==> config.mk <==
export PLATFORM = asap7
export DESIGN_NAME = lieat_axi_rd_arbiter
export DESIGN_NICKNAME = d
export VERILOG_FILES = /design/src/rtl/lieat_axi_rd_arbiter_pkg.sv /design/src/rtl/lieat_rr_arb2.sv /design/src/rtl/lieat_axi_rd_arbiter.sv
export SDC_FILE = /design/constraint.sdc
export NUM_CORES = 1
export LEC_CHECK = 0
export ABC_AREA = 0
export BUFFER_PORTS_ARGS = -buffer_cell BUFx2_ASAP7_75t_R
export CORE_MARGIN = 1
export CORE_UTILIZATION = 28
export CORNER = WC
export DETAILED_ROUTE_END_ITERATION = 8
export GPL_TIMING_DRIVEN = 0
export PLACE_DENSITY = 0.51
export SLEW_MARGIN = 20
export SYNTH_ARGS = -nofsm -noshare
export SYNTH_HDL_FRONTEND = slang
export SYNTH_SLANG_ARGS = --single-unit
==> constraint.sdc <==
# times in ps, capacitances in fF
create_clock -name clk -period 1140 [get_ports clk]
set_input_delay 228 -clock clk [delete_from_list [all_inputs] [get_ports clk]]
set_output_delay 228 -clock clk [all_outputs]
set_load 2 [all_outputs]
==> src/rtl/lieat_axi_rd_arbiter_pkg.sv <==
// rtl/lieat_axi_rd_arbiter_pkg.sv - shared widths and FSM encoding for the DRAM read-channel arbiter
package lieat_axi_rd_arbiter_pkg;

  localparam int XLEN = 32;
  localparam int LENW_DEF = 8;

  typedef enum logic [1:0] {
    ST_IDLE = 2'd0,
    ST_ADDR = 2'd1,
    ST_DATA = 2'd2
  } rd_state_e;

endpackage

==> src/rtl/lieat_rr_arb2.sv <==
// rtl/lieat_rr_arb2.sv - two-way round-robin grant with last-grant memory
module lieat_rr_arb2 (
  input  logic       clk,
  input  logic       rstn,
  input  logic [1:0] req_i,
  input  logic       upd_en_i,
  input  logic       upd_id_i,
  output logic [1:0] gnt_o,
  output logic       gnt_id_o
);

  logic rr_last_q;
  logic rr_last_d;

  // Reset value 1 lets port 0 win the very first contested round.
  always_ff @(posedge clk or negedge rstn) begin
    if (!rstn) begin
      rr_last_q <= 1'b1;
    end else begin
      rr_last_q <= rr_last_d;
    end
  end

  always_comb begin
    rr_last_d = rr_last_q;
    if (upd_en_i) begin
      rr_last_d = upd_id_i;
    end
  end

  always_comb begin
    gnt_id_o = req_i[1] & (~req_i[0] | ~rr_last_q);
    gnt_o    = {req_i[1] & gnt_id_o, req_i[0] & ~gnt_id_o};
  end

endmodule

==> src/rtl/lieat_axi_rd_arbiter.sv <==
// rtl/lieat_axi_rd_arbiter.sv - shares one AXI read channel between icache (port 0) and dcache (port 1)
module lieat_axi_rd_arbiter
  import lieat_axi_rd_arbiter_pkg::*;
#(
  parameter int AW   = XLEN,
  parameter int DW   = XLEN,
  parameter int LENW = LENW_DEF
) (
  input  logic            clk,
  input  logic            rstn,
  input  logic            s0_arvalid,
  output logic            s0_arready,
  input  logic [AW-1:0]   s0_araddr,
  input  logic [LENW-1:0] s0_arlen,
  output logic            s0_rvalid,
  input  logic            s0_rready,
  output logic [DW-1:0]   s0_rdata,
  output logic            s0_rlast,
  input  logic            s1_arvalid,
  output logic            s1_arready,
  input  logic [AW-1:0]   s1_araddr,
  input  logic [LENW-1:0] s1_arlen,
  output logic            s1_rvalid,
  input  logic            s1_rready,
  output logic [DW-1:0]   s1_rdata,
  output logic            s1_rlast,
  output logic            m_arvalid,
  input  logic            m_arready,
  output logic [AW-1:0]   m_araddr,
  output logic [LENW-1:0] m_arlen,
  input  logic            m_rvalid,
  output logic            m_rready,
  input  logic [DW-1:0]   m_rdata,
  input  logic            m_rlast,
  output logic            busy,
  output logic            len_err
);

  rd_state_e       state_q, state_d;
  logic            owner_q, owner_d;
  logic [AW-1:0]   araddr_q, araddr_d;
  logic [LENW-1:0] arlen_q, arlen_d;
  logic [LENW-1:0] beat_cnt_q, beat_cnt_d;
  logic            len_err_q, len_err_d;

  logic [1:0] req;
  logic [1:0] gnt;
  logic       gnt_id;
  logic       upd_en;
  logic       in_idle;
  logic       in_data;
  logic       r_hs;

  assign req     = {s1_arvalid, s0_arvalid};
  assign in_idle = (state_q == ST_IDLE);
  assign in_data = (state_q == ST_DATA);

  lieat_rr_arb2 u_rr_arb2 (
    .clk      (clk),
    .rstn     (rstn),
    .req_i    (req),
    .upd_en_i (upd_en),
    .upd_id_i (owner_q),
    .gnt_o    (gnt),
    .gnt_id_o (gnt_id)
  );

  assign s0_arready = in_idle & gnt[0];
  assign s1_arready = in_idle & gnt[1];

  assign m_arvalid = (state_q == ST_ADDR);
  assign m_araddr  = araddr_q;
  assign m_arlen   = arlen_q;
  assign busy      = ~in_idle;
  assign len_err   = len_err_q;

  // R channel is only connected to the owner while a burst is in flight.
  assign m_rready  = in_data & (owner_q ? s1_rready : s0_rready);
  assign r_hs      = m_rvalid & m_rready;

  assign s0_rvalid = in_data & ~owner_q & m_rvalid;
  assign s0_rlast  = in_data & ~owner_q & m_rlast;
  assign s0_rdata  = (in_data & ~owner_q) ? m_rdata : '0;
  assign s1_rvalid = in_data & owner_q & m_rvalid;
  assign s1_rlast  = in_data & owner_q & m_rlast;
  assign s1_rdata  = (in_data & owner_q) ? m_rdata : '0;

  always_comb begin
    state_d    = state_q;
    owner_d    = owner_q;
    araddr_d   = araddr_q;
    arlen_d    = arlen_q;
    beat_cnt_d = beat_cnt_q;
    len_err_d  = len_err_q;
    upd_en     = 1'b0;
    case (state_q)
      ST_IDLE: begin
        if (|req) begin
          owner_d    = gnt_id;
          araddr_d   = gnt_id ? s1_araddr : s0_araddr;
          arlen_d    = gnt_id ? s1_arlen : s0_arlen;
          beat_cnt_d = '0;
          state_d    = ST_ADDR;
        end
      end
      ST_ADDR: begin
        if (m_arready) begin
          state_d = ST_DATA;
        end
      end
      ST_DATA: begin
        if (r_hs) begin
          // Counter freezes at arlen so an overrunning slave cannot wrap it.
          if (beat_cnt_q != arlen_q) begin
            beat_cnt_d = beat_cnt_q + LENW'(1);
          end
          if (m_rlast) begin
            state_d = ST_IDLE;
            upd_en  = 1'b1;
            if (beat_cnt_q != arlen_q) begin
              len_err_d = 1'b1;
            end
          end else if (beat_cnt_q == arlen_q) begin
            len_err_d = 1'b1;
          end
        end
      end
      default: begin
        state_d = ST_IDLE;
      end
    endcase
  end

  always_ff @(posedge clk or negedge rstn) begin
    if (!rstn) begin
      state_q    <= ST_IDLE;
      owner_q    <= 1'b0;
      araddr_q   <= '0;
      arlen_q    <= '0;
      beat_cnt_q <= '0;
      len_err_q  <= 1'b0;
    end else begin
      state_q    <= state_d;
      owner_q    <= owner_d;
      araddr_q   <= araddr_d;
      arlen_q    <= arlen_d;
      beat_cnt_q <= beat_cnt_d;
      len_err_q  <= len_err_d;
    end
  end

endmodule
# Word-level counts from Yosys, hierarchy flattened
# Index checks and enable logic that the tools add are counted.
op_classes:
  n_addsub: 1
  n_mul: 0
  div_mod_pow: 0
  n_lt_le_gt_ge: 0
  n_eq_ne: 10
  shifts: 0
  mux: 20
  bitwise_logic: 19
  n_reduce_logical: 8
ops:
  columns: ["operator", "n"]
  rows:
  - ["32-bit two-way mux", 3]
  - ["8-bit two-way mux", 4]
  - ["8-bit one-hot mux with 2 select lines", 1]
  - ["1-bit bitwise AND", 13]
  - ["4-bit AND reduction", 3]
  - ["2-bit by 1-bit != test with 1-bit output (second input constant)", 5]
  - ["8-bit by 1-bit adder with 8-bit output (second input constant)", 1]
  - ["8-bit == test", 1]
  - ["2-bit two-way mux", 4]
  - ["8-bit != test", 1]
  - ["1-bit two-way mux", 7]
  - ["2-bit one-hot mux with 3 select lines", 1]
  - ["1-bit NOT", 5]
  - ["2-bit nonzero test", 2]
  - ["2-bit by 1-bit == test with 1-bit output (second input constant)", 1]
  - ["2-bit == test (second input constant)", 1]
  - ["2-bit logical NOT", 1]
  - ["2-bit != test (second input constant)", 1]
  - ["2-bit AND reduction", 1]
  - ["2-bit OR reduction", 1]
  - ["1-bit OR", 1]
word_totals:
  reg_bits: 53
  latchBits: 0
  ram_bits: 0
  romBits: 0
  in_bits: 121
  output_inout_bits: 114
  word_cells: 65
  mem_count: 0

# Logic depth before layout (Yosys ltp)
# Gate-level depths: netlist (run 1).
logic_depth:
  word_depth: 6
  mapped_depth: 8
  mapped_depth_nobuf: 5

# Modules after synthesis
# A second synthesis (run 1) with hierarchy kept.
hier_totals:
  hier_cells: 448
  hier_area_um2: 54.252
by_module_without_submodules:
  columns: ["module", "n_inst", "cells_each", "area_per_inst_um2", "seq_area_each_um2"]
  rows:
  - ["lieat_axi_rd_arbiter", 1, 440, 53.304, 19.712]
  - ["lieat_rr_arb2", 1, 8, 0.948, 0.379]

# Worst setup path before layout (run 1)
# No wires, ideal clock.
synth_timing:
  path_type: "in2out"
  from: "input port s0_arvalid"
  to: "output port s0_arready"
  t_arrival_ps: 407.6
  required_time_ps: 912.0
  setup_slack_ps: 504.4
  cell_stages: 4
  path_buffers: 1
  path_cell_list: "INVx1 -> OAI21x1 -> BUFx2 -> AND4x1"
synth_via:
  elab_chain_cells: 6
synth_rtl:
  columns: ["item", "line", "text"]
  rows:
  - ["start: declaration", "lieat_axi_rd_arbiter.sv:11", "input logic s0_arvalid,"]
  - ["1-bit NOT", "lieat_rr_arb2.sv:32", "gnt_id_o = req_i[1] & (~req_i[0] | ~rr_last_q);"]
  - ["1-bit OR", "lieat_rr_arb2.sv:32", null]
  - ["1-bit bitwise AND", "lieat_rr_arb2.sv:32", null]
  - ["1-bit NOT", "lieat_rr_arb2.sv:33", "gnt_o = {req_i[1] & gnt_id_o, req_i[0] & ~gnt_id_o};"]
  - ["1-bit bitwise AND (*)", "lieat_rr_arb2.sv:33", null]
  - ["1-bit bitwise AND (*)", "lieat_axi_rd_arbiter.sv:68", "assign s0_arready = in_idle & gnt[0];"]
  - ["end: declaration", "lieat_axi_rd_arbiter.sv:12", "output logic s0_arready,"]
# Mark *: on every way between the ends. The rest lies on a longest branch, timed or not.

# Worst setup path in the final report (run 1)
layout_timing:
  from: "input port s0_arvalid"
  to: "output port s1_arready"
layout_via:
  elab_chain_cells: 5
layout_rtl:
  columns: ["item", "line", "text"]
  rows:
  - ["1-bit NOT", "lieat_rr_arb2.sv:32", null]
  - ["1-bit OR", "lieat_rr_arb2.sv:32", null]
  - ["1-bit bitwise AND", "lieat_rr_arb2.sv:32", null]
  - ["1-bit bitwise AND", "lieat_rr_arb2.sv:33", null]
  - ["1-bit bitwise AND", "lieat_axi_rd_arbiter.sv:69", "assign s1_arready = in_idle & gnt[1];"]
  - ["end: declaration", "lieat_axi_rd_arbiter.sv:20", "output logic s1_arready,"]
# No other way between the ends.

==> results of run 1 <==
## critical path, delay by kind of cell
kind	cells	cell delay, ps
AND/OR/NAND/NOR	1	38
AO/OA/AOI/OAI	1	64
buffers and inverters	4	167
## report_power, final
part           internal [mW]  switching [mW]  total, mW
clock                 0.0126          0.0137     0.0264
combinational         0.0765          0.0905      0.168
sequential            0.0693          0.0155     0.0850
## cell usage in the layout (no fill, tap or decap), types with 2 or more instances in the layout
cell	netlist	layout
BUFx2	28	262
INVx1	94	94
AND3x1	74	74
DFFASRHQNx1	53	53
TIEHIx1	1	53
NAND2x1	43	43
AOI21x1	41	41
OA211x2	40	40
XNOR2x2	9	9
NOR2x1	7	7
BUFx6f	6	6
AND2x2	6	6
OR4x1	6	6
AO21x1	5	5
AO32x1	5	5
BUFx4	0	5
AND4x1	4	4
BUFx3	3	4
OR3x1	3	3
OR2x2	2	2
OR5x1	2	2
BUFx10	0	2
BUFx12f	0	2
## metal layers
metal / global-route usage (%) / routed length [um] / vias up
M7: 0 / 0 / -
M6: 0 / 0 / 0
M5: 4.91 / 195 / 2
M4: 2.42 / 133 / 195
M3: 16.2 / 794 / 362
M2: 16.1 / 575 / 2673
M1: - / - / 1982
## area by class of cell
cell class,count,share of cell area [%]
multi-input combinational,255,33.6
sequential,53,26.0
timing repair buffer,236,22.8
inverter,95,5.43
buffer,37,4.11
tap,100,3.77
tie,53,3.00
clock buffer,8,1.28
## path summary, 6_finish.rpt
check	from	endpoint	slack (ps)	cells after the start
max in group asynchronous	rstn	m_araddr[16]$_DFFE_PN0P_	876	3
worst max register to register	owner_q$_DFFE_PN0P_	beat_cnt_q[2]$_DFFE_PN0P_	663	8
worst min register to register	m_araddr[26]$_DFFE_PN0P_	m_araddr[26]$_DFFE_PN0P_	82	1
worst max-delay path	s0_arvalid	s1_arready	412	6
min in group asynchronous	rstn	m_araddr[2]$_DFFE_PN0P_	135	1
worst min-delay path	m_araddr[26]$_DFFE_PN0P_	m_araddr[26]$_DFFE_PN0P_	82	1
## stage by stage
step | instances | cell area (um^2) | setup slack (ps) | utilization [%] | hold slack (ps)
6_report | 837 | 77.3 | 412 | 41.6 | 81.7
4_1_cts | 837 | 77.3 | 402 | 41.6 | 83.1
3_5_place_dp | 829 | 76.3 | 404 | 41.1 | 83.7
5_1_grt | 837 | 77.3 | 390 | 41.6 | 85.0
2_1_floorplan | 493 | 55.8 | 504 | - | 80.7
3_3_place_gp | 827 | 75.8 | 405 | 40.8 | 83.0
## registers in the layout (all words and copies together) (netlist names)
register             flops
beat_cnt_q               8
len_err                  1
m_araddr                32
m_arlen                  8
owner_q                  1
state_q                  2
u_rr_arb2.rr_last_q      1
## kinds of logic (layout without fill, tap and decap cells)
kind of cell              count (synthesis)  in the layout  synth area share [%]
AOI/OAI and AO/OA                        97             97                  21.0
DFF                                      53             53                  37.5
other                                     1             53                0.0817
xor gates and xnor gates                  9              9                  2.70
buffers and inverters                   132            376                  13.8
and+or+nand+nor                         149            149                  24.9
## Yosys cell counts
cell	count	area, um^2
INVx1	94	4.11
AND3x1	74	6.47
DFFASRHQNx1	53	20.1
NAND2x1	43	3.76
AOI21x1	41	4.78
OA211x2	40	4.67
BUFx2	28	2.04
XNOR2x2	9	1.44
NOR2x1	7	0.612
AND2x2	6	0.525
BUFx6f	6	0.875
OR4x1	6	0.612
AO21x1	5	0.437
AO32x1	5	0.583
AND4x1	4	0.408
BUFx3	3	0.262
OR3x1	3	0.262
OR2x2	2	0.175
OR5x1	2	0.233
AND2x4	1	0.146
AND5x1	1	0.117
AO21x2	1	0.102
AO22x1	1	0.131
AOI211x1	1	0.175
INVx4	1	0.0875
OA21x2	1	0.102
OA22x2	1	0.146
OAI21x1	1	0.117
TIEHIx1	1	0.0437
==> qor.yml, run 1 <==
detailed_routing:
  drc: 0
  vias: 5214
  first_pass_iters: 4
  routed_via_density: 6.23
  wl_per_cell_um: 2.03
  drt_iter0_drc: 106
  postRouteAntennaNets: 0
  wl_mm: 1.70
worst_setup_path:
  crit_slowest_cell: "BUFx2"
  crit_path_cell_trace: "BUFx2 -> INVx1 -> OAI21x1 -> BUFx2 -> NOR2x1 -> BUFx2"
  cp-start-kind: "input pin"
  required_ps: 912
  slowest_delay_ps: 86
  cp_common_cell: "BUFx2"
  cp_max_fo: 10
  worstPathArrival_ps: 500
  endpoint_kind: "output pin"
  crit_type: "in -> out"
logic_synthesis:
  netlist_instances: 441
  avgSynthCellArea_um2: 0.121
  synth.yosys.seq_area_share_pct: 37.5
  netlist_area_um2: 53.5
  ys_ff_latch: 53
  synth_cell_types: 29
  yosysWarnings: 1
timing:
  setup_viol: 0
  worst_pin_slew_ps: 150
  drv_slew: 0
  relSlewSlack_pct: 53.2
  fin_crit_ps: 728
  max_clock_freq_mhz: 1370
  fin_skew_ps: 6.00
  finalHoldViolCount: 0
  rsz0062_at_grt: "no"
  period_share_pct: 63.9
  fin_tns_setup_ps: 0
layout:
  seqCellArea_um2: 20.1
  areaGrowthSynthToFinish_pct: 44.4
  multiInputGateArea_um2: 26.0
  nets: 857
  drive_gt1_share_pct: 46.5
  fillers: 1078
  n_antenna_cell: 0
placement:
  gp_congestion: 0.560
  hpwlAfterDp_mm: 1.41
  portBuffers: 234
clock_network:
  cts_made_buffers: 5
  clock_latency_ps: 87
  clk_transition_reported_paths_ps: 44
  htree_levels: 2
  cts_root_buf: "BUFx4"
  cts_hold_buffers: 0
  cts_setup_buffers: 0
  ctsResizeCount: 0
  cts_tree: "done"
  clock_path_buffers: 2
  clock-sinks: 53
grt:
  grt_max_degree: 20
  gr-total-overflow: 0
  grt_first_pass_wirelength_mm: 2.57
  grt_pass1_vias: 5157
  gr-usage-all-layers_pct: 8.09
die:
  pin_count: 235
  fp.dieW_um: 15.8
  initial_utilization_pct: 28.8
  die_h_um: 15.8
  core_area_um2: 186
  fp-row-count: 50
  die-area_um2: 250
power:
  p_total_mw: 0.279
  p_leak_nw: 856
  ir_worst_vdd_mv: 0.857
  p_per_area_nw_per_um2: 3610
job:
  maxCapViolCount: 0
outcome:
  status: "completed"
min_path:
  hp-class: "reg -> reg"
No activity file was read; power rests on OpenSTA's default activity.
==> run 2, diff against run 1 <==
PLACE_DENSITY = 0.53   (was 0.51)
clock period = 630 ps   (was 1140 ps; I/O delays follow)
==> run 2 against run 1 <==
Net effect: clock-buffer cell count down 2; largest cell class unchanged; sequential cell count unchanged; setup slack worse by 360 ps; global-route usage down 0.17 points.
==> qor.yml, run 2 (synthesis gave the netlist of run 1 again) <==
clock_network:
  cts_root_buf: "BUFx4"
  clock_latency_ps: 89
  cts_tree: "done"
  ctsResizeCount: 0
  clk_transition_reported_paths_ps: 46
  clock_path_buffers: 2
  cts_setup_buffers: 0
  clock-sinks: 53
  htree_levels: 2
  cts_made_buffers: 5
  cts_hold_buffers: 0
worst_setup_path:
  endpoint_kind: "output pin"
  cp_max_fo: 10
  crit_type: "reg -> out"
  r2r-end: "beat_cnt_q[3]$_DFFE_PN0P_"
  r2r-start: "owner_q$_DFFE_PN0P_"
  cp-start-kind: "flop"
  required_ps: 504
  worstPathArrival_ps: 451
  r2r_slack_ps: 157
  r2r_cells: 8
power:
  ir_worst_vdd_mv: 1.44
  p_total_mw: 0.499
  p_per_area_nw_per_um2: 6470
  p_leak_nw: 853
timing:
  period_share_pct: 91.6
  hold_slack_ps: 32.3
  layout_setup_ws_ps: 53.1
  relSlewSlack_pct: 54.2
  drv_slew: 0
  fin_skew_ps: 5.62
  rsz0062_at_grt: "no"
  worst_pin_slew_ps: 147
  setup_viol: 0
  fin_crit_ps: 577
  max_clock_freq_mhz: 1730
  fin_tns_setup_ps: 0
  finalHoldViolCount: 0
job:
  maxCapViolCount: 0
detailed_routing:
  first_pass_iters: 4
  wl_per_cell_um: 2.01
  vias: 5198
  routed_via_density: 6.21
  wl_mm: 1.68
  postRouteAntennaNets: 0
  drt_iter0_drc: 150
  drc: 0
layout:
  layout_common_cells: "BUFx2, INVx1, AND3x1"
  drive_gt1_share_pct: 46.5
  n_antenna_cell: 0
  fillers: 1030
  nets: 857
  multiInputGateArea_um2: 26.0
  areaGrowthSynthToFinish_pct: 44.2
  final_common_cell: "BUFx2"
  final_core_util_pct: 41.5
  seqCellArea_um2: 20.1
  largest_reg_flops: 32
placement:
  hpwlAfterDp_mm: 1.39
  portBuffers: 234
  gp_congestion: 0.573
  post-place-ws_ps: 101
outcome:
  status: "completed"
min_path:
  hp-class: "in -> async"
die:
  die_h_um: 15.8
  die-area_um2: 250
  pin_count: 235
  core_area_um2: 186
  fp.dieW_um: 15.8
  initial_utilization_pct: 28.8
  fp-row-count: 50
grt:
  gr-usage-all-layers_pct: 7.93
  grt_first_pass_wirelength_mm: 2.51
  gr-total-overflow: 0
  grt_pass1_vias: 4966
  grt_max_degree: 20
## run 2: where the power goes
group,leakage (nW),total [mW],internal (mW),switching (mW)
clock,14.0,0.0429,0.0167,0.0262
combinational,703,0.302,0.138,0.163
sequential,136,0.154,0.125,0.0284
total,853,0.499,0.280,0.218
## run 2: worst max path at each step
| stage | endpoint | start | cells after the start | slack (ps) |
|---|---|---|---|---|
| floorplan | s0_arready | s0_arvalid | 4 | 198 |
| global placement | s1_arready | s0_arvalid | 6 | 103 |
| detailed placement | s1_arready | s0_arvalid | 6 | 101 |
| CTS | s1_arready | u_rr_arb2.rr_last_q$_DFFE_PN1P_ | 4 | 45 |
| global route | s1_arready | u_rr_arb2.rr_last_q$_DFFE_PN1P_ | 4 | 27 |
| finish | s1_rdata[0] | state_q[1]$_DFFE_PN0P_ | 5 | 53 |
## run 2: final cells by class
cell class	count	area share, %
clock inverter	2	0.208
clock buffer	6	0.888
tie	53	3.00
sequential	53	26.0
multi-input combinational	255	33.7
timing repair buffer	236	22.8
buffer	37	4.12
tap	100	3.78
inverter	95	5.44
## run 2: worst max-delay path: stages, from the launching register on
cell	delay, ps
DFFASRHQNx1	128
INVx1	39
AND2x2	54
BUFx2	60
AND3x1	45
BUFx2	34
## run 2: per-stage QoR
stage,std cells,cell area [um^2]
4_1_cts,837,77.2
6_report,837,77.2
5_1_grt,837,77.2
3_5_place_dp,829,76.3
3_3_place_gp,827,75.8
2_1_floorplan,493,55.8
## run 2: routing by layer
metal	wire length (um)	vias up	track usage [%]
M1	-	1982	-
M2	582	2676	16.6
M3	749	346	14.9
M4	140	194	2.99
M5	208	0	4.69
M6	0	0	0
M7	0	-	0
